File: config.mk
export PLATFORM = asap7
export DESIGN_NAME = selftest_ctrl_flat
export DESIGN_NICKNAME = d
export VERILOG_FILES = /design/src/rtl/selftest_pkg.sv /design/src/rtl/selftest_if.sv /design/src/rtl/selftest_checker.sv /design/src/rtl/selftest_ctrl.sv /design/src/flat_wrapper.sv
export SDC_FILE = /design/constraint.sdc
export NUM_CORES = 1
export LEC_CHECK = 0
export BUFFER_PORTS_ARGS = -buffer_cell BUFx4_ASAP7_75t_R
export CORE_AREA = 1 1 14.1 14.3
export CORNER = BC
export DETAILED_ROUTE_END_ITERATION = 6
export DIE_AREA = 0 0 15.1 15.3
export PLACE_DENSITY_LB_ADDON = 0.08
export SYNTH_ARGS = -nofsm -noshare
export SYNTH_HDL_FRONTEND = slang
export SYNTH_SLANG_ARGS = --single-unit
File: constraint.sdc
# times in ps, capacitances in fF
create_clock -name clk -period 340 [get_ports clk]
set_input_delay 51 -clock clk [delete_from_list [all_inputs] [get_ports clk]]
set_output_delay 51 -clock clk [all_outputs]
set_load 3 [all_outputs]
File: src/rtl/selftest_pkg.sv
// Shared encodings for the self-test sequencer: top-level phases, check sub-states
// and check-entry kinds.
package selftest_pkg;

  typedef enum logic [2:0] {
    ST_IDLE,
    ST_LOAD,
    ST_HOLD,
    ST_RUN,
    ST_CHECK,
    ST_DONE
  } state_t;

  typedef enum logic [1:0] {
    CK_FETCH,
    CK_REQ,
    CK_WAIT
  } chk_state_t;

  localparam logic CHK_REG = 1'b0;
  localparam logic CHK_MEM = 1'b1;

endpackage

File: src/rtl/selftest_if.sv
// Check-table read port plus core debug read port used during the CHECK phase.
interface selftest_if #(
  parameter int XLEN = 32,
  parameter int CAW  = 3
);
  logic [CAW-1:0]  chk_addr;
  logic            chk_is_mem;
  logic [XLEN-1:0] chk_index;
  logic [XLEN-1:0] chk_expect;
  logic            dbg_req;
  logic            dbg_is_mem;
  logic [XLEN-1:0] dbg_addr;
  logic [XLEN-1:0] dbg_rdata;
  logic            dbg_valid;

  modport master (
    output chk_addr, dbg_req, dbg_is_mem, dbg_addr,
    input  chk_is_mem, chk_index, chk_expect, dbg_rdata, dbg_valid
  );

  modport slave (
    input  chk_addr, dbg_req, dbg_is_mem, dbg_addr,
    output chk_is_mem, chk_index, chk_expect, dbg_rdata, dbg_valid
  );
endinterface

File: src/rtl/selftest_checker.sv
// Walks the check table: fetch entry, issue one debug read, wait (bounded) for the
// readback and report a per-entry pass/fail strobe to the sequencer.
module selftest_checker
  import selftest_pkg::*;
#(
  parameter int  XLEN        = 32,
  parameter int  NUM_CHECKS  = 8,
  parameter int  DBG_TIMEOUT = 16,
  localparam int CAW         = $clog2(NUM_CHECKS)
) (
  input  logic           clk,
  input  logic           rst_n,
  input  logic           i_start,
  selftest_if.master     bus,
  output logic           o_res_valid,
  output logic           o_res_fail,
  output logic           o_res_last,
  output logic [CAW-1:0] o_res_idx
);

  localparam int TW = $clog2(DBG_TIMEOUT + 1);

  chk_state_t      r_state;
  logic            r_active;
  logic [CAW-1:0]  r_idx;
  logic [TW-1:0]   r_to;
  logic [XLEN-1:0] r_expect;
  logic            r_req;
  logic            r_is_mem;
  logic [XLEN-1:0] r_dbg_addr;
  logic            r_res_valid;
  logic            r_res_fail;
  logic            r_res_last;
  logic [CAW-1:0]  r_res_idx;
  logic            w_got;
  logic            w_tmo;
  logic            w_last;

  function automatic logic [XLEN-1:0] dbg_addr_of(input logic is_mem,
                                                  input logic [XLEN-1:0] idx);
    case (is_mem)
      CHK_MEM: dbg_addr_of = idx >> 2;
      CHK_REG: dbg_addr_of = XLEN'(idx[4:0]);
      default: dbg_addr_of = '0;
    endcase
  endfunction

  // r_to==0 is the request cycle itself, where a readback is not accepted.
  assign w_got  = (r_state == CK_WAIT) && (r_to != '0) && bus.dbg_valid;
  assign w_tmo  = (r_state == CK_WAIT) && !w_got && (r_to == TW'(DBG_TIMEOUT));
  assign w_last = (r_idx == CAW'(NUM_CHECKS - 1));

  always_ff @(posedge clk or negedge rst_n) begin
    if (!rst_n) begin
      r_state     <= CK_FETCH;
      r_active    <= 1'b0;
      r_idx       <= '0;
      r_to        <= '0;
      r_expect    <= '0;
      r_req       <= 1'b0;
      r_is_mem    <= 1'b0;
      r_dbg_addr  <= '0;
      r_res_valid <= 1'b0;
      r_res_fail  <= 1'b0;
      r_res_last  <= 1'b0;
      r_res_idx   <= '0;
    end else begin
      r_req       <= 1'b0;
      r_res_valid <= 1'b0;
      if (i_start) begin
        r_active <= 1'b1;
        r_idx    <= '0;
        r_state  <= CK_FETCH;
      end else begin
        case (r_state)
          CK_FETCH: if (r_active) r_state <= CK_REQ;
          CK_REQ: begin
            r_req      <= 1'b1;
            r_is_mem   <= bus.chk_is_mem;
            r_dbg_addr <= dbg_addr_of(bus.chk_is_mem, bus.chk_index);
            r_expect   <= bus.chk_expect;
            r_to       <= '0;
            r_state    <= CK_WAIT;
          end
          CK_WAIT: begin
            if (w_got || w_tmo) begin
              r_res_valid <= 1'b1;
              r_res_fail  <= w_tmo || (bus.dbg_rdata != r_expect);
              r_res_idx   <= r_idx;
              r_res_last  <= w_last;
              r_state     <= CK_FETCH;
              if (w_last) r_active <= 1'b0;
              else        r_idx    <= r_idx + 1'b1;
            end else begin
              r_to <= r_to + 1'b1;
            end
          end
          default: r_state <= CK_FETCH;
        endcase
      end
    end
  end

  assign bus.chk_addr   = r_idx;
  assign bus.dbg_req    = r_req;
  assign bus.dbg_is_mem = r_is_mem;
  assign bus.dbg_addr   = r_dbg_addr;
  assign o_res_valid    = r_res_valid;
  assign o_res_fail     = r_res_fail;
  assign o_res_last     = r_res_last;
  assign o_res_idx      = r_res_idx;

endmodule

File: src/rtl/selftest_ctrl.sv
// Self-test sequencer: load program image, hold/release core reset, then check results.
// Build option SELFTEST_EARLY_EXIT_EN adds core_halted early exit and run_cycles_used.
module selftest_ctrl
  import selftest_pkg::*;
#(
  parameter int  XLEN        = 32,
  parameter int  PROG_DEPTH  = 256,
  parameter int  NUM_CHECKS  = 8,
  parameter int  RUN_CYCLES  = 60,
  parameter int  RESET_HOLD  = 2,
  parameter int  DBG_TIMEOUT = 16,
  localparam int PAW         = $clog2(PROG_DEPTH),
  localparam int CAW         = $clog2(NUM_CHECKS),
  localparam int EW          = $clog2(NUM_CHECKS + 1),
  localparam int RW          = $clog2(RUN_CYCLES + 1)
) (
  input  logic            clk,
  input  logic            rst_n,
  input  logic            i_start,
  output logic [PAW-1:0]  o_prog_addr,
  input  logic [XLEN-1:0] i_prog_rdata,
  output logic            o_imem_we,
  output logic [PAW-1:0]  o_imem_addr,
  output logic [XLEN-1:0] o_imem_wdata,
  output logic            o_core_rst,
  selftest_if.master      bus,
`ifdef SELFTEST_EARLY_EXIT_EN
  input  logic            i_core_halted,
  output logic [RW-1:0]   o_run_cycles_used,
`endif
  output logic            o_busy,
  output logic            o_done,
  output logic            o_pass,
  output logic [EW-1:0]   o_err_count,
  output logic [CAW-1:0]  o_first_fail
);

  localparam int HW = $clog2(RESET_HOLD + 1);
  localparam int CW = (RW > HW) ? RW : HW;

  state_t         r_state;
  logic [CW-1:0]  r_cnt;
  logic           r_pa_valid;
  logic [PAW-1:0] r_prog_addr;
  logic           r_imem_we;
  logic [PAW-1:0] r_imem_addr;
  logic           r_core_rst;
  logic           r_busy;
  logic           r_done;
  logic           r_pass;
  logic [EW-1:0]  r_err;
  logic [CAW-1:0] r_ff;
  logic [RW-1:0]  r_used;
  logic           w_halt;
  logic           w_run_end;
  logic           w_res_valid;
  logic           w_res_fail;
  logic           w_res_last;
  logic [CAW-1:0] w_res_idx;

`ifdef SELFTEST_EARLY_EXIT_EN
  assign w_halt            = i_core_halted;
  assign o_run_cycles_used = r_used;
`else
  assign w_halt = 1'b0;
`endif

  assign w_run_end = (r_state == ST_RUN) && (w_halt || (r_cnt == CW'(RUN_CYCLES - 1)));

  selftest_checker #(
    .XLEN       (XLEN),
    .NUM_CHECKS (NUM_CHECKS),
    .DBG_TIMEOUT(DBG_TIMEOUT)
  ) u_checker (
    .clk        (clk),
    .rst_n      (rst_n),
    .i_start    (w_run_end),
    .bus        (bus),
    .o_res_valid(w_res_valid),
    .o_res_fail (w_res_fail),
    .o_res_last (w_res_last),
    .o_res_idx  (w_res_idx)
  );

  always_ff @(posedge clk or negedge rst_n) begin
    if (!rst_n) begin
      r_state     <= ST_IDLE;
      r_cnt       <= '0;
      r_pa_valid  <= 1'b0;
      r_prog_addr <= '0;
      r_imem_we   <= 1'b0;
      r_imem_addr <= '0;
      r_core_rst  <= 1'b1;
      r_busy      <= 1'b0;
      r_done      <= 1'b0;
      r_pass      <= 1'b0;
      r_err       <= '0;
      r_ff        <= '0;
      r_used      <= '0;
    end else begin
      case (r_state)
        ST_IDLE: begin
          r_core_rst <= 1'b1;
          if (i_start) begin
            r_done      <= 1'b0;
            r_pass      <= 1'b0;
            r_err       <= '0;
            r_ff        <= '0;
            r_used      <= '0;
            r_busy      <= 1'b1;
            r_prog_addr <= '0;
            r_pa_valid  <= 1'b1;
            r_state     <= ST_LOAD;
          end
        end
        // Writes trail the ROM address by one cycle; the final cycle drains the last word.
        ST_LOAD: begin
          r_imem_we   <= r_pa_valid;
          r_imem_addr <= r_prog_addr;
          if (r_pa_valid) begin
            if (r_prog_addr == PAW'(PROG_DEPTH - 1)) r_pa_valid  <= 1'b0;
            else                                     r_prog_addr <= r_prog_addr + 1'b1;
          end else begin
            r_prog_addr <= '0;
            r_cnt       <= '0;
            r_state     <= ST_HOLD;
          end
        end
        ST_HOLD: begin
          if (r_cnt == CW'(RESET_HOLD - 1)) begin
            r_cnt      <= '0;
            r_core_rst <= 1'b0;
            r_state    <= ST_RUN;
          end else begin
            r_cnt <= r_cnt + 1'b1;
          end
        end
        ST_RUN: begin
          if (w_run_end) begin
            r_core_rst <= 1'b1;
            r_used     <= RW'(r_cnt) + RW'(1);
            r_state    <= ST_CHECK;
          end else begin
            r_cnt <= r_cnt + 1'b1;
          end
        end
        ST_CHECK: begin
          if (w_res_valid) begin
            if (w_res_fail) begin
              r_err <= r_err + 1'b1;
              if (r_err == '0) r_ff <= w_res_idx;
            end
            if (w_res_last) r_state <= ST_DONE;
          end
        end
        ST_DONE: begin
          r_done     <= 1'b1;
          r_pass     <= (r_err == '0);
          r_busy     <= 1'b0;
          r_core_rst <= 1'b1;
          r_state    <= ST_IDLE;
        end
        default: r_state <= ST_IDLE;
      endcase
    end
  end

  // ROM data arrives one cycle after its address, aligned with the registered write strobe.
  assign o_imem_wdata = i_prog_rdata;
  assign o_prog_addr  = r_prog_addr;
  assign o_imem_we    = r_imem_we;
  assign o_imem_addr  = r_imem_addr;
  assign o_core_rst   = r_core_rst;
  assign o_busy       = r_busy;
  assign o_done       = r_done;
  assign o_pass       = r_pass;
  assign o_err_count  = r_err;
  assign o_first_fail = r_ff;

endmodule

File: src/flat_wrapper.sv
// flat-port wrapper written by rule: the top's interface ports become plain ports
module selftest_ctrl_flat import selftest_pkg::*;
#(
  parameter int  XLEN        = 32,
  parameter int  PROG_DEPTH  = 256,
  parameter int  NUM_CHECKS  = 8,
  parameter int  RUN_CYCLES  = 60,
  parameter int  RESET_HOLD  = 2,
  parameter int  DBG_TIMEOUT = 16,
  localparam int PAW         = $clog2(PROG_DEPTH),
  localparam int CAW         = $clog2(NUM_CHECKS),
  localparam int EW          = $clog2(NUM_CHECKS + 1),
  localparam int RW          = $clog2(RUN_CYCLES + 1)
)
  (clk, rst_n, i_start, o_prog_addr, i_prog_rdata, o_imem_we, o_imem_addr, o_imem_wdata, o_core_rst, o_busy, o_done, o_pass, o_err_count, o_first_fail, bus_chk_addr, bus_dbg_req, bus_dbg_is_mem, bus_dbg_addr, bus_chk_is_mem, bus_chk_index, bus_chk_expect, bus_dbg_rdata, bus_dbg_valid);
  selftest_if #(.XLEN(XLEN), .CAW(3)) bus_i ();
  input  logic clk;
  input  logic rst_n;
  input  logic i_start;
  output logic [PAW-1:0] o_prog_addr;
  input  logic [XLEN-1:0] i_prog_rdata;
  output logic o_imem_we;
  output logic [PAW-1:0] o_imem_addr;
  output logic [XLEN-1:0] o_imem_wdata;
  output logic o_core_rst;
  output logic o_busy;
  output logic o_done;
  output logic o_pass;
  output logic [EW-1:0] o_err_count;
  output logic [CAW-1:0] o_first_fail;
  output wire logic [$bits(bus_i.chk_addr)-1:0] bus_chk_addr;
  output wire logic [$bits(bus_i.dbg_req)-1:0] bus_dbg_req;
  output wire logic [$bits(bus_i.dbg_is_mem)-1:0] bus_dbg_is_mem;
  output wire logic [$bits(bus_i.dbg_addr)-1:0] bus_dbg_addr;
  input wire logic [$bits(bus_i.chk_is_mem)-1:0] bus_chk_is_mem;
  input wire logic [$bits(bus_i.chk_index)-1:0] bus_chk_index;
  input wire logic [$bits(bus_i.chk_expect)-1:0] bus_chk_expect;
  input wire logic [$bits(bus_i.dbg_rdata)-1:0] bus_dbg_rdata;
  input wire logic [$bits(bus_i.dbg_valid)-1:0] bus_dbg_valid;
  assign bus_chk_addr = bus_i.chk_addr;
  assign bus_dbg_req = bus_i.dbg_req;
  assign bus_dbg_is_mem = bus_i.dbg_is_mem;
  assign bus_dbg_addr = bus_i.dbg_addr;
  assign bus_i.chk_is_mem = bus_chk_is_mem;
  assign bus_i.chk_index = bus_chk_index;
  assign bus_i.chk_expect = bus_chk_expect;
  assign bus_i.dbg_rdata = bus_dbg_rdata;
  assign bus_i.dbg_valid = bus_dbg_valid;
  selftest_ctrl #(.XLEN(XLEN), .PROG_DEPTH(PROG_DEPTH), .NUM_CHECKS(NUM_CHECKS), .RUN_CYCLES(RUN_CYCLES), .RESET_HOLD(RESET_HOLD), .DBG_TIMEOUT(DBG_TIMEOUT)) u_core (.clk(clk), .rst_n(rst_n), .i_start(i_start), .o_prog_addr(o_prog_addr), .i_prog_rdata(i_prog_rdata), .o_imem_we(o_imem_we), .o_imem_addr(o_imem_addr), .o_imem_wdata(o_imem_wdata), .o_core_rst(o_core_rst), .bus(bus_i), .o_busy(o_busy), .o_done(o_done), .o_pass(o_pass), .o_err_count(o_err_count), .o_first_fail(o_first_fail));
endmodule
File: asap7_excerpts/config.mk
# Some lines of asap7/config.mk
# A value set with ?= is a default, which the design's own settings replace.
export DONT_USE_CELLS          = *x1p*_ASAP7* *xp*_ASAP7*
export DONT_USE_CELLS          += SDF* ICG*
export IO_PLACER_H             ?= M4
export IO_PLACER_V             ?= M5
export PLACE_DENSITY ?= 0.60
export MIN_ROUTING_LAYER       ?= M2
export MIN_CLK_ROUTING_LAYER   ?= M4
export MAX_ROUTING_LAYER       ?= M7
File: asap7_excerpts/tech.lef
# Some lines of asap7/lef/asap7_tech_1x_201209.lef
LAYER M1
  TYPE ROUTING ;
  DIRECTION VERTICAL ;
  PITCH 0.036 ;
  WIDTH 0.018 ;
END M1
LAYER M2
  TYPE ROUTING ;
  DIRECTION HORIZONTAL ;
  WIDTH 0.018 ;
  PITCH 0.045 0.036 ;
END M2
LAYER M3
  TYPE ROUTING ;
  DIRECTION VERTICAL ;
  PITCH 0.036 ;
  WIDTH 0.018 ;
END M3
LAYER M4
  TYPE ROUTING ;
  DIRECTION HORIZONTAL ;
  PITCH 0.048 ;
  WIDTH 0.024 ;
END M4
LAYER M5
  TYPE ROUTING ;
  DIRECTION VERTICAL ;
  PITCH 0.048 ;
  WIDTH 0.024 ;
END M5
LAYER M6
  TYPE ROUTING ;
  DIRECTION HORIZONTAL ;
  PITCH 0.064 ;
  WIDTH 0.032 ;
END M6
LAYER M7
  TYPE ROUTING ;
  DIRECTION VERTICAL ;
  PITCH 0.064 ;
  WIDTH 0.032 ;
  TYPE ROUTING ;
  DIRECTION VERTICAL ;
END M7
# Some lines of asap7/lef/asap7sc7p5t_28_R_1x_220121a.lef
SITE asap7sc7p5t
  CLASS CORE ;
  SIZE 0.054 BY 0.270 ;
END asap7sc7p5t
File: asap7_excerpts/setRC.tcl
# Some lines of asap7/setRC.tcl
# kohm/um and fF/um, for estimates until the routed wires are extracted.
set_layer_rc -layer M2 -resistance 4.62311E-02 -capacitance 1.84542E-01
set_layer_rc -layer M3 -resistance 3.63251E-02 -capacitance 1.53955E-01
set_layer_rc -layer M4 -resistance 2.03083E-02 -capacitance 1.89434E-01
set_layer_rc -layer M5 -resistance 1.93005E-02 -capacitance 1.71593E-01
set_layer_rc -layer M6 -resistance 1.18619E-02 -capacitance 1.76146E-01
set_layer_rc -layer M7 -resistance 1.25311E-02 -capacitance 1.47030E-01
set_wire_rc -signal -resistance 3.23151E-02 -capacitance 1.73323E-01
set_wire_rc -clock -resistance 5.13971E-02 -capacitance 1.44549E-01
File: asap7_excerpts/cells.lib
/* Excerpt of the cell library that the flow read, with its values unchanged. Cells: for some kinds
   of gate, the type with the most instances after synthesis of run 1. It also covers part of the
   worst setup path after synthesis of run 1. Some of that path's arcs have their delay table, in
   full. The other tables are samples, cut to their first index points. Units and nominal
   conditions, the same in each file, are given once. Everything else is left out. */
/* asap7/lib/NLDM/asap7sc7p5t_AO_RVT_FF_nldm_211120.lib.gz */
library (asap7sc7p5t_AO_RVT_FF_nldm_211120) {
  delay_model : table_lookup;
  capacitive_load_unit (1,ff);
  leakage_power_unit : "1pW";
  time_unit : "1ps";
  voltage_unit : "1V";
  input_threshold_pct_fall : 50;
  input_threshold_pct_rise : 50;
  nom_temperature : 0;
  nom_voltage : 0.77;
  output_threshold_pct_fall : 50;
  output_threshold_pct_rise : 50;
  slew_lower_threshold_pct_fall : 10;
  slew_lower_threshold_pct_rise : 10;
  slew_upper_threshold_pct_fall : 90;
  slew_upper_threshold_pct_rise : 90;
  operating_conditions (PVT_0P77V_0C) {
    process : 1;
    temperature : 0;
    voltage : 0.77;
  }
  cell (AO21x1_ASAP7_75t_R) {
    area : 0.08748;
    leakage_power () {
      value : 82.0151;
    }
    pin (Y) {
      direction : output;
      function : "(A1 * A2) + (B)";
    }
    pin (A1) {
      direction : input;
      capacitance : 0.620008;
    }
    pin (A2) {
      direction : input;
      capacitance : 0.634173;
    }
    pin (B) {
      direction : input;
      capacitance : 0.634463;
    }
  }
}
/* asap7/lib/NLDM/asap7sc7p5t_INVBUF_RVT_FF_nldm_220122.lib.gz */
library (asap7sc7p5t_INVBUF_RVT_FF_nldm_211120) {
  cell (INVx1_ASAP7_75t_R) {
    area : 0.04374;
    leakage_power () {
      value : 32.6162;
    }
    pin (Y) {
      direction : output;
      function : "!A";
    }
    pin (A) {
      direction : input;
      capacitance : 0.683716;
    }
  }
}
/* asap7/lib/NLDM/asap7sc7p5t_SIMPLE_RVT_FF_nldm_211120.lib.gz */
library (asap7sc7p5t_SIMPLE_RVT_FF_nldm_250407) {
  lu_table_template (delay_template_7x7) {
    variable_1 : input_net_transition;
    variable_2 : total_output_net_capacitance;
  }
  cell (NAND2x2_ASAP7_75t_R) {
    area : 0.1458;
    pin (Y) {
      direction : output;
      function : "(!A) + (!B)";
      timing () {
        related_pin : "B";
        timing_sense : negative_unate;
        timing_type : combinational;
        cell_rise (delay_template_7x7) {
          index_1 ("5, 10, 20, 40, 80, 160, 320");
          index_2 ("1.44, 2.88, 5.76, 11.52, 23.04, 46.08, 92.16");
          values ( \
            "6.34255, 8.44249, 12.4331, 20.1678, 35.4578, 65.9191, 126.773", \
            "7.92297, 10.0419, 14.0515, 21.8378, 37.182, 67.673, 128.519", \
            "10.1703, 12.9648, 17.418, 25.23, 40.6147, 71.1516, 132.055", \
            "13.4707, 17.103, 22.9483, 32.1045, 47.5638, 78.1597, 139.102", \
            "18.4065, 23.1983, 30.8732, 42.9056, 61.3501, 92.3147, 153.208", \
            "26.0384, 32.2279, 42.4121, 58.3301, 82.613, 119.963, 181.664", \
            "38.362, 46.5426, 59.8287, 80.7345, 113.105, 162.384, 237.035" \
          );
        }
      }
    }
    pin (A) {
      direction : input;
      capacitance : 2.09909;
    }
    pin (B) {
      direction : input;
      capacitance : 2.22176;
    }
  }
  cell (OR4x1_ASAP7_75t_R) {
    area : 0.10206;
    pin (Y) {
      direction : output;
      function : "(A) + (B) + (C) + (D)";
      timing () {
        related_pin : "D";
        timing_sense : positive_unate;
        timing_type : combinational;
        cell_fall (delay_template_7x7) {
          index_1 ("5, 10, 20, 40, 80, 160, 320");
          index_2 ("0.72, 1.44, 2.88, 5.76, 11.52, 23.04, 46.08");
          values ( \
            "25.4774, 28.3551, 33.0621, 40.9857, 55.1036, 82.0395, 135.341", \
            "26.2724, 29.148, 33.85, 41.7729, 55.8902, 82.8226, 136.125", \
            "27.7786, 30.6621, 35.3639, 43.2724, 57.4055, 84.3501, 137.654", \
            "30.1552, 33.0999, 37.8695, 45.8455, 59.9948, 86.9274, 140.229", \
            "33.5614, 36.5843, 41.473, 49.6212, 63.9987, 91.0379, 144.367", \
            "39.403, 42.5948, 47.7187, 56.1561, 70.6351, 97.8213, 151.307", \
            "50.4451, 53.9127, 59.4377, 68.282, 83.3181, 110.779, 164.325" \
          );
        }
      }
    }
    pin (A) {
      direction : input;
      capacitance : 0.65693;
    }
    pin (B) {
      direction : input;
      capacitance : 0.613645;
    }
    pin (C) {
      direction : input;
      capacitance : 0.612334;
    }
    pin (D) {
      direction : input;
      capacitance : 0.630443;
    }
  }
}
/* asap7/lib/NLDM/asap7sc7p5t_SEQ_RVT_FF_nldm_220123.lib */
library (asap7sc7p5t_SEQ_RVT_FF_nldm_220123) {
  power_lut_template (passive_power_template_7x1) {
    variable_1 : input_transition_time;
  }
  cell (DFFASRHQNx1_ASAP7_75t_R) {
    area : 0.37908;
    leakage_power () {
      value : 190.671;
    }
    pin (QN) {
      direction : output;
      function : "IQN";
    }
    pin (CLK) {
      direction : input;
      capacitance : 0.503152;
      internal_power () {
        when : "(!D * !RESETN * !SETN * !QN)";
        rise_power (passive_power_template_7x1) {
          index_1 ("5, 10");
          values ( \
            "0.3345, 0.32966" \
          );
        }
      }
    }
    pin (D) {
      direction : input;
      capacitance : 0.623429;
    }
    pin (RESETN) {
      direction : input;
      capacitance : 0.802909;
    }
    pin (SETN) {
      direction : input;
      capacitance : 1.16446;
    }
    ff (IQN,IQNN) {
      clear : "!SETN";
      clocked_on : "CLK";
      next_state : "!D";
      preset : "!RESETN";
    }
  }
}
# After elaboration in Yosys (flattened, before gate mapping)
# Index checks and enable logic that the tools add are counted.
totals:
  word_cells: 149
  ff_bits: 121
  output_inout_bits: 97
op_classes:
  eq_ne: 27
  add_sub_neg: 5
  reduce_logical: 36
  n_mux: 55
  n_bitwise: 2
ops:
  columns: ["cell", "n"]
  rows:
  - ["$pmux W32 S2", 1]
  - ["$mux W3", 14]
  - ["$ne A32 B32 Y1", 1]
  - ["$mux W8", 3]
  - ["$reduce_and A3 Y1", 7]
  - ["$mux W6", 3]
  - ["$ne A2 B2 Y1 const B", 9]
  - ["$pmux W6 S3", 1]
  - ["$pmux W8 S2", 1]
  - ["$mux W1", 15]
  - ["$pmux W3 S5", 1]
  - ["$reduce_bool A2 Y1", 7]
  - ["$mux W4", 3]
  - ["$pmux W5 S2", 1]
  - ["$eq A3 B3 Y1 const B", 3]
  - ["$add A8 B1 Y8 const B", 1]
  - ["$eq A8 B8 Y1 const B", 1]
  - ["$pmux W1 S2", 4]
  - ["$pmux W4 S2", 1]
  - ["$reduce_and A2 Y1", 4]
  - ["$add A6 B1 Y6 const B", 1]
  - ["$eq A3 B2 Y1 const B", 2]
  - ["$eq A6 B1 Y1 const B", 1]
  - ["$eq A6 B6 Y1 const B", 1]
  - ["other kinds (28)", 39]

# Depth between registers and ports, before layout
# Gate-level depths: netlist of run 1.
depth:
  ltp_word: 10
  ltp_mapped: 9

# By module
# A second synthesis of run 1 with hierarchy kept.
hier_totals:
  cells_unflattened: 656
  hier_area_um2: 92.802
by_module_without_submodules:
  columns: ["mod", "instances", "cells_each", "area_each_um2"]
  rows:
  - ["selftest_checker", 1, 397, 59.414]
  - ["selftest_ctrl", 1, 259, 33.388]

# Worst setup path after synthesis of run 1
# OpenSTA, ideal clock, no wires.
synth_timing:
  path_type: "flip-flop to flip-flop"
  startpoint: "reg u_core.r_cnt[5]"
  endpoint: "reg u_core.u_checker.r_expect[10]"
  arrival_time_ps: 209.5
  synth_period_minus_slack_ps: 224.1
  path_stages_with_launch: 9
  setup_slack_ps: 115.9
  required_ps: 325.4
  path_cell_list: "DFFASRHQNx1 OR4x1 OR5x1 NAND2x2 INVx3 BUFx6f BUFx6f NOR2x1 AO21x2"
synth_between:
  elab_chain_cells: 4
synth_rtl:
  columns: ["element", "line_no", "rtl"]
  rows:
  - ["from (decl)", "selftest_ctrl.sv:42", "logic [CW-1:0] r_cnt;"]
  - ["from (signal assigned)", "selftest_ctrl.sv:135", "r_cnt <= r_cnt + 1'b1;"]
  - ["from (signal assigned)", "selftest_ctrl.sv:144", "r_cnt <= r_cnt + 1'b1;"]
  - ["$eq A6 B6 Y1", "selftest_ctrl.sv:68", "assign w_run_end = (r_state == ST_RUN) && (w_halt || (r_cnt == CW'(RUN_CYCLES - 1)));"]
  - ["$logic_and A1 B1 Y1", "selftest_ctrl.sv:68", null]
  - ["$not A1 Y1 (no line)", null, null]
  - ["$reduce_and A2 Y1 (no line)", null, null]
  - ["to (signal assigned)", "selftest_checker.sv:81", "r_expect <= bus.chk_expect;"]
  - ["to (decl)", "selftest_checker.sv:27", "logic [XLEN-1:0] r_expect;"]
# No other way between the ends.
# A chain may end at the register's enable or synchronous reset.

# Worst setup path after layout of run 1
layout_timing:
  startpoint: "reg u_core.r_cnt[4]"
  endpoint: "reg u_core.u_checker.r_dbg_addr[1], in the netlist u_core.u_checker.bus.dbg_addr[1]"
layout_between:
  elab_chain_cells: 4
layout_rtl:
  columns: ["element", "line_no", "rtl"]
  rows:
  - ["$eq A6 B6 Y1", "selftest_ctrl.sv:68", null]
  - ["$logic_and A1 B1 Y1", "selftest_ctrl.sv:68", null]
  - ["$not A1 Y1 (no line)", null, null]
  - ["$reduce_and A2 Y1 (no line)", null, null]
  - ["to (signal assigned)", "selftest_checker.sv:80", "r_dbg_addr <= dbg_addr_of(bus.chk_is_mem, bus.chk_index);"]
  - ["to (decl)", "selftest_checker.sv:30", "logic [XLEN-1:0] r_dbg_addr;"]
# No other way between the ends.

# Cells and area after synthesis of run 1, for the excerpt's cell types
synth_cells_by_type:
  columns: ["cell", "n", "total_area_um2"]
  rows:
  - ["DFFASRHQNx1", 119, 45.111]
  - ["INVx1", 92, 4.024]
  - ["AO21x1", 68, 5.949]
  - ["OR4x1", 8, 0.816]
  - ["NAND2x2", 1, 0.146]
  - ["other types (31)", 352, 35.663]
  - ["total", 640, 91.708]

# Cell delays on the worst setup path before layout of run 1
# OpenSTA, ideal clock, no wires.
synth_path_start:
  path_type: "flip-flop to flip-flop"
  launch_clock_arrival_ps: 0.0
synth_arcs:
  columns: ["cell", "arc", "edges", "input_slew_ps", "fanout", "load_cap_fF", "arc_delay_ps"]
  rows:
  - ["DFFASRHQNx1", "CLK->QN", "rise->fall", 0.0, 5, 4.60, 51.0]
  - ["OR4x1", "D->Y", "fall->fall", 35.0, 2, 1.19, 31.5]
  - ["OR5x1", "E->Y", "fall->fall", 12.8, 4, 4.13, 44.8]
  - ["NAND2x2", "B->Y", "fall->rise", 28.6, 6, 4.94, 18.3]
  - ["INVx3", "A->Y", "rise->fall", 22.2, 6, 4.68, 10.6]
  - ["BUFx6f", "A->Y", "fall->fall", 12.9, 10, 6.83, 16.4]
  - ["BUFx6f", "A->Y", "fall->fall", 9.3, 10, 11.02, 17.3]
  - ["NOR2x1", "B->Y", "fall->rise", 12.8, 1, 0.63, 7.6]
  - ["AO21x2", "B->Y", "rise->rise", 9.8, 1, 0.62, 12.1]
synth_path_end:
  arrival_time_ps: 209.5
  required_ps: 325.4
  setup_slack_ps: 115.9

==> flow_metrics.env, run 1 <==
export IMPL_cts_tree="built"
export IMPL_worstMarginPinSlew_ps=167
export IMPL_vias=6666
export IMPL_globalRoute_totalOverflow=0
export IMPL_worstSetupPathType="flip-flop to flip-flop"
export IMPL_syn2layout_area_growth_pct=28.0
export IMPL_ys_types=36
export IMPL_detail_route_wl_per_cell_um=1.89
export IMPL_dr_wl_m3_um=909
export IMPL_setup_violations=0
export IMPL_die_h_um=15.3
export IMPL_first_pass_iters=4
export IMPL_cts_root_buf="BUFx4"
export IMPL_grt_pass1_vias=6459
export IMPL_cts_setup_buffers=0
export IMPL_drv_slew=0
export IMPL_wl_m4_um=212
export IMPL_cp_required_ps=385
export IMPL_start_kind="flip-flop"
export IMPL_p_per_area_nw_per_um2=8450
export IMPL_switching_share=0.270
export IMPL_nets=1019
export IMPL_power_share_sequential=0.315
export IMPL_clock_power_share=0.599
export IMPL_total_power_uw=992
export IMPL_tns_ps=0
export IMPL_cpPeakStageDelay_ps=58
export IMPL_maxSlewHeadroom=0.478
export IMPL_rr_worst_depth=6
export IMPL_postCtsHoldBufs=0
export IMPL_status="finished, final reports clean"
export IMPL_path_cells="OR4x1 > OR5x1 > NAND2x2 > INVx3 > OA211x2 > AOI21x1"
export IMPL_n_antenna_cell=0
export IMPL_reg2reg_slack_ps=52
export IMPL_row_count=48
export IMPL_ctsResizeCount=0
export IMPL_crit_slowest_cell="DFFASRHQNx1"
export IMPL_final_hold_viol_count=0
export IMPL_cp_arrival_ps=333
export IMPL_track_usage=0.102
export IMPL_yosysWarnings=1
export IMPL_grt_max_degree=79
export IMPL_cts_inserted_buffers=17
export IMPL_worstReg2RegEnd="u_core.u_checker.bus.dbg_addr[1]"
export IMPL_rsz0062_at_grt="no"
export IMPL_design_die_area_um2=231
export IMPL_fin_skew_ps=3.60
export IMPL_port_buffers=163
export IMPL_critPathMaxFanout=56
export IMPL_leakage_nw=67.8
export IMPL_synth_area_um2=91.7
export IMPL_peakVddDrop_mv=3.28
export IMPL_min_path_cells=2
export IMPL_ant_nets=0
export IMPL_cts_clk_slew_worst_paths_ps=12
export IMPL_hpwl_um=1470
export IMPL_min_delay_start="bus_chk_expect[23]"
export IMPL_p_int_uw=725
export IMPL_max_freq_ghz=3.48
export IMPL_drive_above_1_share=0.329
export IMPL_cts_sinks=119
export IMPL_worstSetupEndpointType="flip-flop"
export IMPL_wl_m2_um=633
export IMPL_vias_per_cell=6.70
export IMPL_period_share=0.846
export IMPL_grt_pass1_wl_um=3070
export IMPL_wl_um=1880
export IMPL_gp_congestion=0.605
export IMPL_hold_class="primary input to flip-flop"
export IMPL_ys_seq_area_frac=0.492
export IMPL_fp_coreArea_um2=169
export IMPL_ys_ff_latch=119
export IMPL_finalCriticalPeriod_ps=288
export IMPL_reg2reg_from="u_core.r_cnt[4]"
export IMPL_switchingPower_uw=268
export IMPL_cts_path_max_buffers=2
export IMPL_die_w_um=15.1
export IMPL_min_to="u_core.u_checker.r_expect[23]"
export IMPL_htree_num_levels=4
export IMPL_drv_cap=0
export IMPL_drtIter0Drc=215
export IMPL_combPwrFrac=0.086
export IMPL_io_pins=230
export IMPL_initial_core_util=0.541
export IMPL_syn_inst=640
export IMPL_drc_errors=0
export IMPL_clock_latency_ps=61
export IMPL_avgSynthCellArea_um2=0.143
[cells in the final DEF (no fill, tap or decap), types with 4 or more instances in the layout]
master and instances:
AO32x1 9, OR5x1 6, AO21x1 68, AND3x1 33
BUFx4 164, INVx3 6, OA21x2 20, BUFx8 4
OAI21x1 15, BUFx10 16, OR4x1 8, AND4x1 16
AO21x2 10, XOR2x2 33, NAND2x1 21, INVx1 92
AOI21x1 11, AND2x2 14, NOR2x1 44, DFFASRHQNx1 119
INVx4 4, TIEHIx1 119, OA211x2 8, OR2x2 5
OR3x1 26
[how the worst max path moves through the flow]
stage / from / endpoint / slack, ps / depth (start not counted)
after floorplan: u_core.r_cnt[5] / u_core.u_checker.r_expect[10] / 116 / 8
after global placement: u_core.r_cnt[4] / u_core.u_checker.bus.dbg_addr[1] / 67 / 6
after detailed placement: u_core.r_cnt[4] / u_core.u_checker.bus.dbg_addr[1] / 63 / 6
after CTS: u_core.r_cnt[4] / u_core.u_checker.bus.dbg_addr[1] / 60 / 6
after global routing: u_core.r_cnt[4] / u_core.u_checker.bus.dbg_addr[1] / 48 / 6
final: u_core.r_cnt[4] / u_core.u_checker.bus.dbg_addr[1] / 52 / 6
[through the flow]
| step | cells | setup WS, ps | utilization | hold slack, ps | cell area [um^2] |
|---|---|---|---|---|---|
| after floorplan | 759 | 116 | - | 25.2 | 96.9 |
| after global placement | 963 | 67.4 | 0.663 | 38.2 | 112 |
| after detailed placement | 963 | 62.5 | 0.663 | 38.8 | 112 |
| after CTS | 995 | 59.7 | 0.693 | 6.91 | 117 |
| after global routing | 995 | 48.0 | 0.693 | 3.10 | 117 |
| final | 995 | 52.3 | 0.693 | 7.54 | 117 |
[worst max-delay path, delay by kind of cell (launching register included)]
kind	cells	cell delay, ps
buf+inv	1	38
compound gates	2	64
simple gates	3	97
flops	1	58
[synth_stat cells, drive strengths merged]
cell type,number,area [um^2]
AOI22,2,0.292
AO221,1,0.146
NAND3,2,0.321
OR5,6,0.700
XOR2,33,5.29
INV,93,4.10
AOI21,11,1.28
BUF,61,4.78
AO222,1,0.175
NOR2,44,3.85
AO32,9,1.05
AO22,3,0.394
OA22,1,0.146
NAND2,22,1.98
AND5,2,0.233
OA21,20,2.04
OR2,5,0.437
XNOR2,1,0.160
TIELO,1,0.0437
OR3,26,2.27
AOI211,2,0.350
AND2,14,1.22
DFFASRHQN,119,45.1
OR4,8,0.816
AO21,78,6.97
OAI22,2,0.292
OAI21,15,1.75
OA211,8,0.933
AND3,33,2.89
AND4,16,1.63
TIEHI,1,0.0437
[final cells by class]
type	instances	area [um^2]
Tie cell	121	5.29
Tap cell	96	2.80
Timing Repair Buffer	169	17.3
Fill cell	875	52.0
Clock inverter	10	0.816
Sequential cell	119	45.1
Inverter	93	4.10
Multi-Input combinational cell	365	37.6
Clock buffer	22	4.30
[registers in the layout, summed over array words and instances, names as in the netlist, 2 cells and up]
| name | flops |
|---|---|
| u_core.o_first_fail | 3 |
| u_core.r_cnt | 6 |
| u_core.u_checker.r_expect | 32 |
| u_core.u_checker.o_res_idx | 3 |
| u_core.u_checker.r_to | 5 |
| u_core.o_err_count | 4 |
| u_core.r_state | 3 |
| u_core.u_checker.bus.dbg_addr | 30 |
| u_core.o_prog_addr | 8 |
| u_core.u_checker.r_state | 2 |
| u_core.o_imem_addr | 8 |
| u_core.u_checker.bus.chk_addr | 3 |
[layer usage]
layer / track usage / up-vias / part of all wire
M1: - / 2473 / -
M2: 0.209 / 3585 / 0.34
M3: 0.199 / 433 / 0.48
M4: 0.0498 / 167 / 0.11
M5: 0.0476 / 8 / 0.068
M6: 0.00110 / 0 / 0.00053
M7: 0 / - / 0
[power by group through the flow]
| stage | clock [mW] | sequential, mW | combinational, mW |
|---|---|---|---|
| final | 0.594 | 0.313 | 0.0853 |
| after global routing | 0.619 | 0.313 | 0.0896 |
| after CTS | 0.600 | 0.313 | 0.0851 |
| after detailed placement | 0 | 0.320 | 0.0849 |
| after global placement | 0 | 0.320 | 0.0844 |
| after floorplan | 0 | 0.320 | 0.0452 |
[cells by family after synthesis]
logic type / after synthesis / share of synthesized area
flops: 119 / 0.492
buf+inv: 154 / 0.0968
other cells: 2 / 0.000954
simple gates: 178 / 0.178
xor+xnor: 34 / 0.0595
compound gates: 153 / 0.172
(Power assumes the default switching activity.)
==> run 2: changes to the inputs <==
--- a/config.mk
+++ b/config.mk
@@ -5,11 +5,12 @@
 export SDC_FILE = /design/constraint.sdc
 export NUM_CORES = 1
 export LEC_CHECK = 0
+export ABC_AREA = 1
 export BUFFER_PORTS_ARGS = -buffer_cell BUFx4_ASAP7_75t_R
-export CORE_AREA = 1 1 14.1 14.3
+export CORE_AREA = 1 1 14.6 14.8
 export CORNER = BC
 export DETAILED_ROUTE_END_ITERATION = 6
-export DIE_AREA = 0 0 15.1 15.3
+export DIE_AREA = 0 0 15.6 15.8
 export PLACE_DENSITY_LB_ADDON = 0.08
 export SYNTH_ARGS = -nofsm -noshare
 export SYNTH_HDL_FRONTEND = slang
==> constraint.sdc (replaced) <==
# times in ps, capacitances in fF
create_clock -name clk -period 270 [get_ports clk]
set_input_delay 40.5 -clock clk [delete_from_list [all_inputs] [get_ports clk]]
set_output_delay 40.5 -clock clk [all_outputs]
set_load 3 [all_outputs]
==> run 2 against run 1 <==
Final area up 8.3%. Clock skew up 0.64 ps. Sequential power grew to 3.6 times the previous value. Maximum frequency up 15%. Via count down 0.36%. Sequential share of layout area is 2.9 points lower. Die area grew 6.7%. Power rose to 3.7 times the previous value. Critical path type unchanged.
==> flow_metrics.env, run 2 <==
export IMPL_status="finished, final reports clean"
export IMPL_io_pins=230
export IMPL_hold_class="primary input to flip-flop"
export IMPL_regArea_um2=45.1
export IMPL_dpl_cell_count=1011
export IMPL_layout_commonest_cell="BUFx4"
export IMPL_tns_ps=0
export IMPL_critPathMaxFanout=33
export IMPL_p_int_mw=2.28
export IMPL_min_to="u_core.u_checker.bus.dbg_addr[8]"
export IMPL_grt_pass1_wl_um=3070
export IMPL_min_delay_start="bus_chk_index[10]"
export IMPL_avgSynthCellArea_um2=0.143
export IMPL_worstReg2RegEnd="u_core.u_checker.bus.dbg_addr[23]"
export IMPL_period_share=0.930
export IMPL_ys_types=36
export IMPL_fin_hold_ws_ps=7.41
export IMPL_drv_cap=0
export IMPL_ant_nets=0
export IMPL_cts_sinks=119
export IMPL_detail_route_wl_per_cell_um=1.66
export IMPL_final_cell_mix="BUFx4, DFFASRHQNx1, TIEHIx1"
export IMPL_reg2reg_slack_ps=19
export IMPL_yosysTopAreaCellShare=0.471
export IMPL_vias_per_cell=6.04
export IMPL_cp_required_ps=316
export IMPL_drive_above_1_share=0.358
export IMPL_worstSetupEndpointType="flip-flop"
export IMPL_worstMarginPinSlew_ps=130
export IMPL_ys_flop_type="DFFASRHQNx1"
export IMPL_yosysTopAreaCell="DFFASRHQNx1"
export IMPL_rr_worst_depth=6
export IMPL_track_usage=0.0957
export IMPL_drtIter0Drc=150
export IMPL_ys_seq_area_frac=0.471
export IMPL_clock_latency_ps=62
export IMPL_cts_path_max_buffers=2
export IMPL_synth_area_leaders="DFFASRHQNx1, NOR2x1, AO21x1"
export IMPL_worstSetupPathType="flip-flop to flip-flop"
export IMPL_power_share_sequential=0.314
export IMPL_die_h_um=15.8
export IMPL_grt_max_degree=65
export IMPL_p_per_area_nw_per_um2=28700
export IMPL_fp_coreArea_um2=183
export IMPL_die_w_um=15.6
export IMPL_peakVddDrop_mv=8.49
export IMPL_start_kind="flip-flop"
export IMPL_dr_wl_m3_um=876
export IMPL_yosysWarnings=1
export IMPL_wl_m4_um=195
export IMPL_switching_share=0.374
export IMPL_drv_slew=0
export IMPL_rsz0062_at_grt="no"
export IMPL_gp_congestion=0.555
export IMPL_cts_root_buf="BUFx4"
export IMPL_grt_pass1_vias=6656
export IMPL_yosysMostFrequentCell="DFFASRHQNx1"
export IMPL_clock_power_share=0.219
export IMPL_syn2layout_area_growth_pct=32.7
export IMPL_nFillCells=958
export IMPL_synth_area_um2=95.8
export IMPL_globalRoute_totalOverflow=0
export IMPL_maxSlewHeadroom=0.595
export IMPL_final_hold_viol_count=0
export IMPL_wl_um=1830
export IMPL_reg2reg_from="u_core.r_cnt[0]"
export IMPL_synth_common_cells="DFFASRHQNx1, INVx1, NOR2x1, AO21x1, NAND2x1"
export IMPL_switchingPower_mw=1.37
export IMPL_max_freq_ghz=3.98
export IMPL_port_buffers=163
export IMPL_cp_arrival_ps=297
export IMPL_n_antenna_cell=0
export IMPL_nets=1121
export IMPL_finalCriticalPeriod_ps=251
export IMPL_vias=6642
export IMPL_routed_top_layer="M6"
export IMPL_top_register="u_core.u_checker.r_expect"
export IMPL_wl_m2_um=649
export IMPL_combPwrFrac=0.467
export IMPL_htree_num_levels=4
export IMPL_initial_core_util=0.524
export IMPL_cts_tree="built"
export IMPL_instances_no_fill=1100
export IMPL_drc_errors=0
export IMPL_cts_inserted_buffers=17
export IMPL_largest_reg_flops=32
export IMPL_ys_ff_latch=119
export IMPL_multiInputGateArea_um2=41.9
export IMPL_cts_setup_buffers=0
export IMPL_setup_violations=0
export IMPL_first_pass_iters=4
export IMPL_row_count=50
export IMPL_cts_clk_slew_worst_paths_ps=11
export IMPL_syn_inst=672
export IMPL_hpwl_um=1430
export IMPL_leakage_nw=66.2
export IMPL_fin_skew_ps=4.24
export IMPL_synthArstFlopShare=1.00
export IMPL_design_die_area_um2=246
export IMPL_min_path_cells=3
run 2: metal layers:
layer | GRT usage | vias to the layer above
M3 | 0.186 | 353
M5 | 0.0398 | 6
M2 | 0.202 | 3521
M4 | 0.0455 | 159
M6 | 0.000512 | 0
M7 | 0 | -
M1 | - | 2603
run 2: critical path, stage by stage (launching register included):
cell,delay (ps)
DFFASRHQNx1,57
NOR2x1,27
NAND3x2,26
OAI21x1,18
BUFx6f,22
NOR2x2,40
AO22x2,23
run 2: per-stage QoR:
step / utilization / power (mW) / setup slack (ps) / cell area (um^2)
after global placement: 0.642 / 2.82 / 38.7 / 117
after CTS: 0.694 / 3.67 / 32.4 / 127
after global routing: 0.695 / 3.78 / 15.6 / 127
after floorplan: - / 2.49 / 54.8 / 101
after detailed placement: 0.642 / 2.85 / 36.5 / 117
final: 0.695 / 3.65 / 18.9 / 127
run 2: layout make-up:
type | count | area share
Tap cell | 100 | 0.0229
Timing Repair Buffer | 229 | 0.172
Inverter | 102 | 0.0367
Tie cell | 121 | 0.0416
Clock buffer | 23 | 0.0370
Sequential cell | 119 | 0.355
Multi-Input combinational cell | 398 | 0.329
Clock inverter | 8 | 0.00551
run 2: cells by family (layout without fill, tap and decap cells):
group           after synthesis  in the layout  synth area share
buf+inv                     153            362            0.0914
simple gates                210            210             0.208
other cells                   2            121          0.000913
xor+xnor                     31             31            0.0519
compound gates              157            157             0.177
flops                       119            119             0.471
run 2: power groups by stage:
stage               clock, mW  combinational [mW]  sequential (mW)
finish                  0.799                1.70             1.14
global route            0.834                1.79             1.16
CTS                     0.806                1.72             1.14
detailed placement          0                1.69             1.16
global placement            0                1.67             1.15
floorplan                   0                1.36             1.13
run 2: worst max-delay path by stage:
stage	start	to	slack [ps]	cells after the start
2_1_floorplan	u_core.r_state[2]	u_core.o_prog_addr[1]	55	7
5_1_grt	u_core.r_cnt[0]	u_core.u_checker.bus.dbg_addr[21]	16	6
3_5_place_dp	u_core.r_cnt[0]	u_core.u_checker.bus.dbg_addr[27]	36	6
4_1_cts	u_core.r_cnt[0]	u_core.u_checker.bus.dbg_addr[21]	32	6
6_report	u_core.r_cnt[0]	u_core.u_checker.bus.dbg_addr[23]	19	6
3_3_place_gp	u_core.r_cnt[0]	u_core.u_checker.bus.dbg_addr[23]	39	6
run 2: timing repair:
action                                 CTS  global route
hold buffers                            57             1
endpoints found under the hold margin   57             7
resized for setup                        0             0
==> run 3: changes to the inputs <==
--- a/config.mk
+++ b/config.mk
@@ -7,11 +7,12 @@
 export LEC_CHECK = 0
 export ABC_AREA = 1
 export BUFFER_PORTS_ARGS = -buffer_cell BUFx4_ASAP7_75t_R
+export CAP_MARGIN = 20
 export CORE_AREA = 1 1 14.6 14.8
 export CORNER = BC
 export DETAILED_ROUTE_END_ITERATION = 6
 export DIE_AREA = 0 0 15.6 15.8
-export PLACE_DENSITY_LB_ADDON = 0.08
+export PLACE_DENSITY = 0.91
 export SYNTH_ARGS = -nofsm -noshare
 export SYNTH_HDL_FRONTEND = slang
 export SYNTH_SLANG_ARGS = --single-unit
==> run 3 against run 2 <==
Sequential cell count unchanged. Setup slack better by 12 ps. Core utilization down 0.34 points. Largest power group unchanged.
==> flow_metrics.env, run 3 (synthesis gave the netlist of run 2 again) <==
export IMPL_status="finished, final reports clean"
export IMPL_rr_worst_depth=7
export IMPL_p_int_mw=2.19
export IMPL_nets=1120
export IMPL_maxSlewHeadroom=0.524
export IMPL_utilization=0.691
export IMPL_globalRoute_totalOverflow=0
export IMPL_switchingPower_mw=1.40
export IMPL_design_die_area_um2=246
export IMPL_cts_sinks=119
export IMPL_placed_area_um2=117
export IMPL_drv_cap=0
export IMPL_cts_tree="built"
export IMPL_cts_inserted_buffers=17
export IMPL_detail_route_wl_per_cell_um=1.72
export IMPL_ant_nets=0
export IMPL_cp_startpoint="u_core.r_cnt[0]"
export IMPL_total_power_mw=3.59
export IMPL_ctsResizeCount=0
export IMPL_power_share_sequential=0.319
export IMPL_grt_pass1_vias=6702
export IMPL_hold_class="primary input to flip-flop"
export IMPL_cts_setup_buffers=0
export IMPL_period_share=0.887
export IMPL_wl_um=1900
export IMPL_worstSetupPathType="flip-flop to flip-flop"
export IMPL_die_h_um=15.8
export IMPL_reg2reg_from="u_core.r_cnt[0]"
export IMPL_worstReg2RegEnd="u_core.u_checker.r_expect[30]"
export IMPL_vias_per_cell=6.17
export IMPL_max_freq_ghz=4.18
export IMPL_track_usage=0.0969
export IMPL_grt_max_degree=62
export IMPL_largest_reg_flops=32
export IMPL_setup_violations=0
export IMPL_nFillCells=788
export IMPL_die_w_um=15.6
export IMPL_clock_power_share=0.205
export IMPL_worstSetupEndpointType="flip-flop"
export IMPL_cp_required_ps=325
export IMPL_syn2layout_area_growth_pct=32.0
export IMPL_row_count=50
export IMPL_final_hold_viol_count=0
export IMPL_leakage_nw=65.4
export IMPL_switching_share=0.389
export IMPL_rsz0062_at_grt="no"
export IMPL_first_pass_iters=4
export IMPL_gp_congestion=0.546
export IMPL_port_buffers=163
export IMPL_start_kind="flip-flop"
export IMPL_fp_coreArea_um2=183
export IMPL_drtIter0Drc=134
export IMPL_finalCriticalPeriod_ps=239
export IMPL_initial_core_util=0.524
export IMPL_critPathCapture="u_core.u_checker.r_expect[30]"
export IMPL_reg2reg_slack_ps=31
export IMPL_worstMarginPinSlew_ps=152
export IMPL_peakVddDrop_mv=7.52
export IMPL_place_ws_ps=42.4
export IMPL_cts_path_max_buffers=2
export IMPL_drv_slew=0
export IMPL_fin_skew_ps=3.88
export IMPL_grt_pass1_wl_um=3120
export IMPL_setup_slack_ps=30.6
export IMPL_layout_commonest_cell="BUFx4"
export IMPL_cts_clk_slew_worst_paths_ps=13
export IMPL_combPwrFrac=0.476
export IMPL_io_pins=230
export IMPL_hpwl_um=1400
export IMPL_drive_above_1_share=0.358
export IMPL_vias=6789
export IMPL_cts_root_buf="BUFx4"
export IMPL_p_per_area_nw_per_um2=28400
export IMPL_final_cell_mix="BUFx4, DFFASRHQNx1, TIEHIx1"
export IMPL_top_register="u_core.u_checker.r_expect"
export IMPL_cp_arrival_ps=294
export IMPL_drc_errors=0
export IMPL_fin_area_um2=126
export IMPL_htree_num_levels=4
export IMPL_clock_latency_ps=62
export IMPL_critPathMaxFanout=30
export IMPL_n_antenna_cell=0
export IMPL_tns_ps=0
==> run 3: worst max-delay path, cell delays in order, from the launching register on <==
cell and delay (ps):
DFFASRHQNx1 56, NOR2x1 27, NAND3x2 26, OAI21x1 25
INVx4 25, BUFx6f 30, NOR2x1 12, AO21x1 17
==> run 3: worst min path at each step <==
stage                                 startpoint                                 to  slack, ps  cells past startpoint
after global placement    u_core.o_first_fail[1]             u_core.o_first_fail[1]         38                      1
after detailed placement  u_core.o_first_fail[0]             u_core.o_first_fail[0]         38                      1
after global routing           bus_chk_index[14]  u_core.u_checker.bus.dbg_addr[12]          3                      3
final                          bus_chk_index[14]  u_core.u_checker.bus.dbg_addr[12]          6                      3
after floorplan                            rst_n                  u_core.o_core_rst         15                      0
after CTS                                  rst_n              u_core.o_prog_addr[4]        0.5                      1
==> run 3: metrics by stage <==
stage	hold WS [ps]	instances
2_1_floorplan	14.7	791
3_3_place_gp	37.8	1010
3_5_place_dp	38.4	1010
4_1_cts	0.534	1099
5_1_grt	2.94	1100
6_report	6.04	1100
==> run 3: final cells by class <==
cell class / instances / area (um^2) / share of cell area
sequential: 119 / 45.1 / 0.357
multi-input combinational: 398 / 41.9 / 0.331
timing repair buffer: 228 / 21.7 / 0.172
tie: 121 / 5.29 / 0.0418
inverter: 102 / 4.67 / 0.0369
clock buffer: 19 / 3.78 / 0.0299
tap: 100 / 2.92 / 0.0231
clock inverter: 13 / 1.15 / 0.00911
==> run 3: layer usage <==
layer	routed length (um)	GRT usage
M3	925	0.192
M6	2	0.00230
M7	0	0
M2	626	0.199
M5	99	0.0375
M4	243	0.0480
==> run 3: timing repair <==
action,CTS,global route
endpoints found under the hold margin,57,3
hold buffers,57,1
endpoints found under the setup margin,0,0
==> run 3: power groups by stage <==
| stage | logic [mW] | registers [mW] | clock network [mW] |
|---|---|---|---|
| after detailed placement | 1.69 | 1.15 | 0 |
| after floorplan | 1.36 | 1.13 | 0 |
| after CTS | 1.71 | 1.15 | 0.738 |
| final | 1.71 | 1.14 | 0.735 |
| after global routing | 1.78 | 1.16 | 0.761 |
| after global placement | 1.66 | 1.15 | 0 |
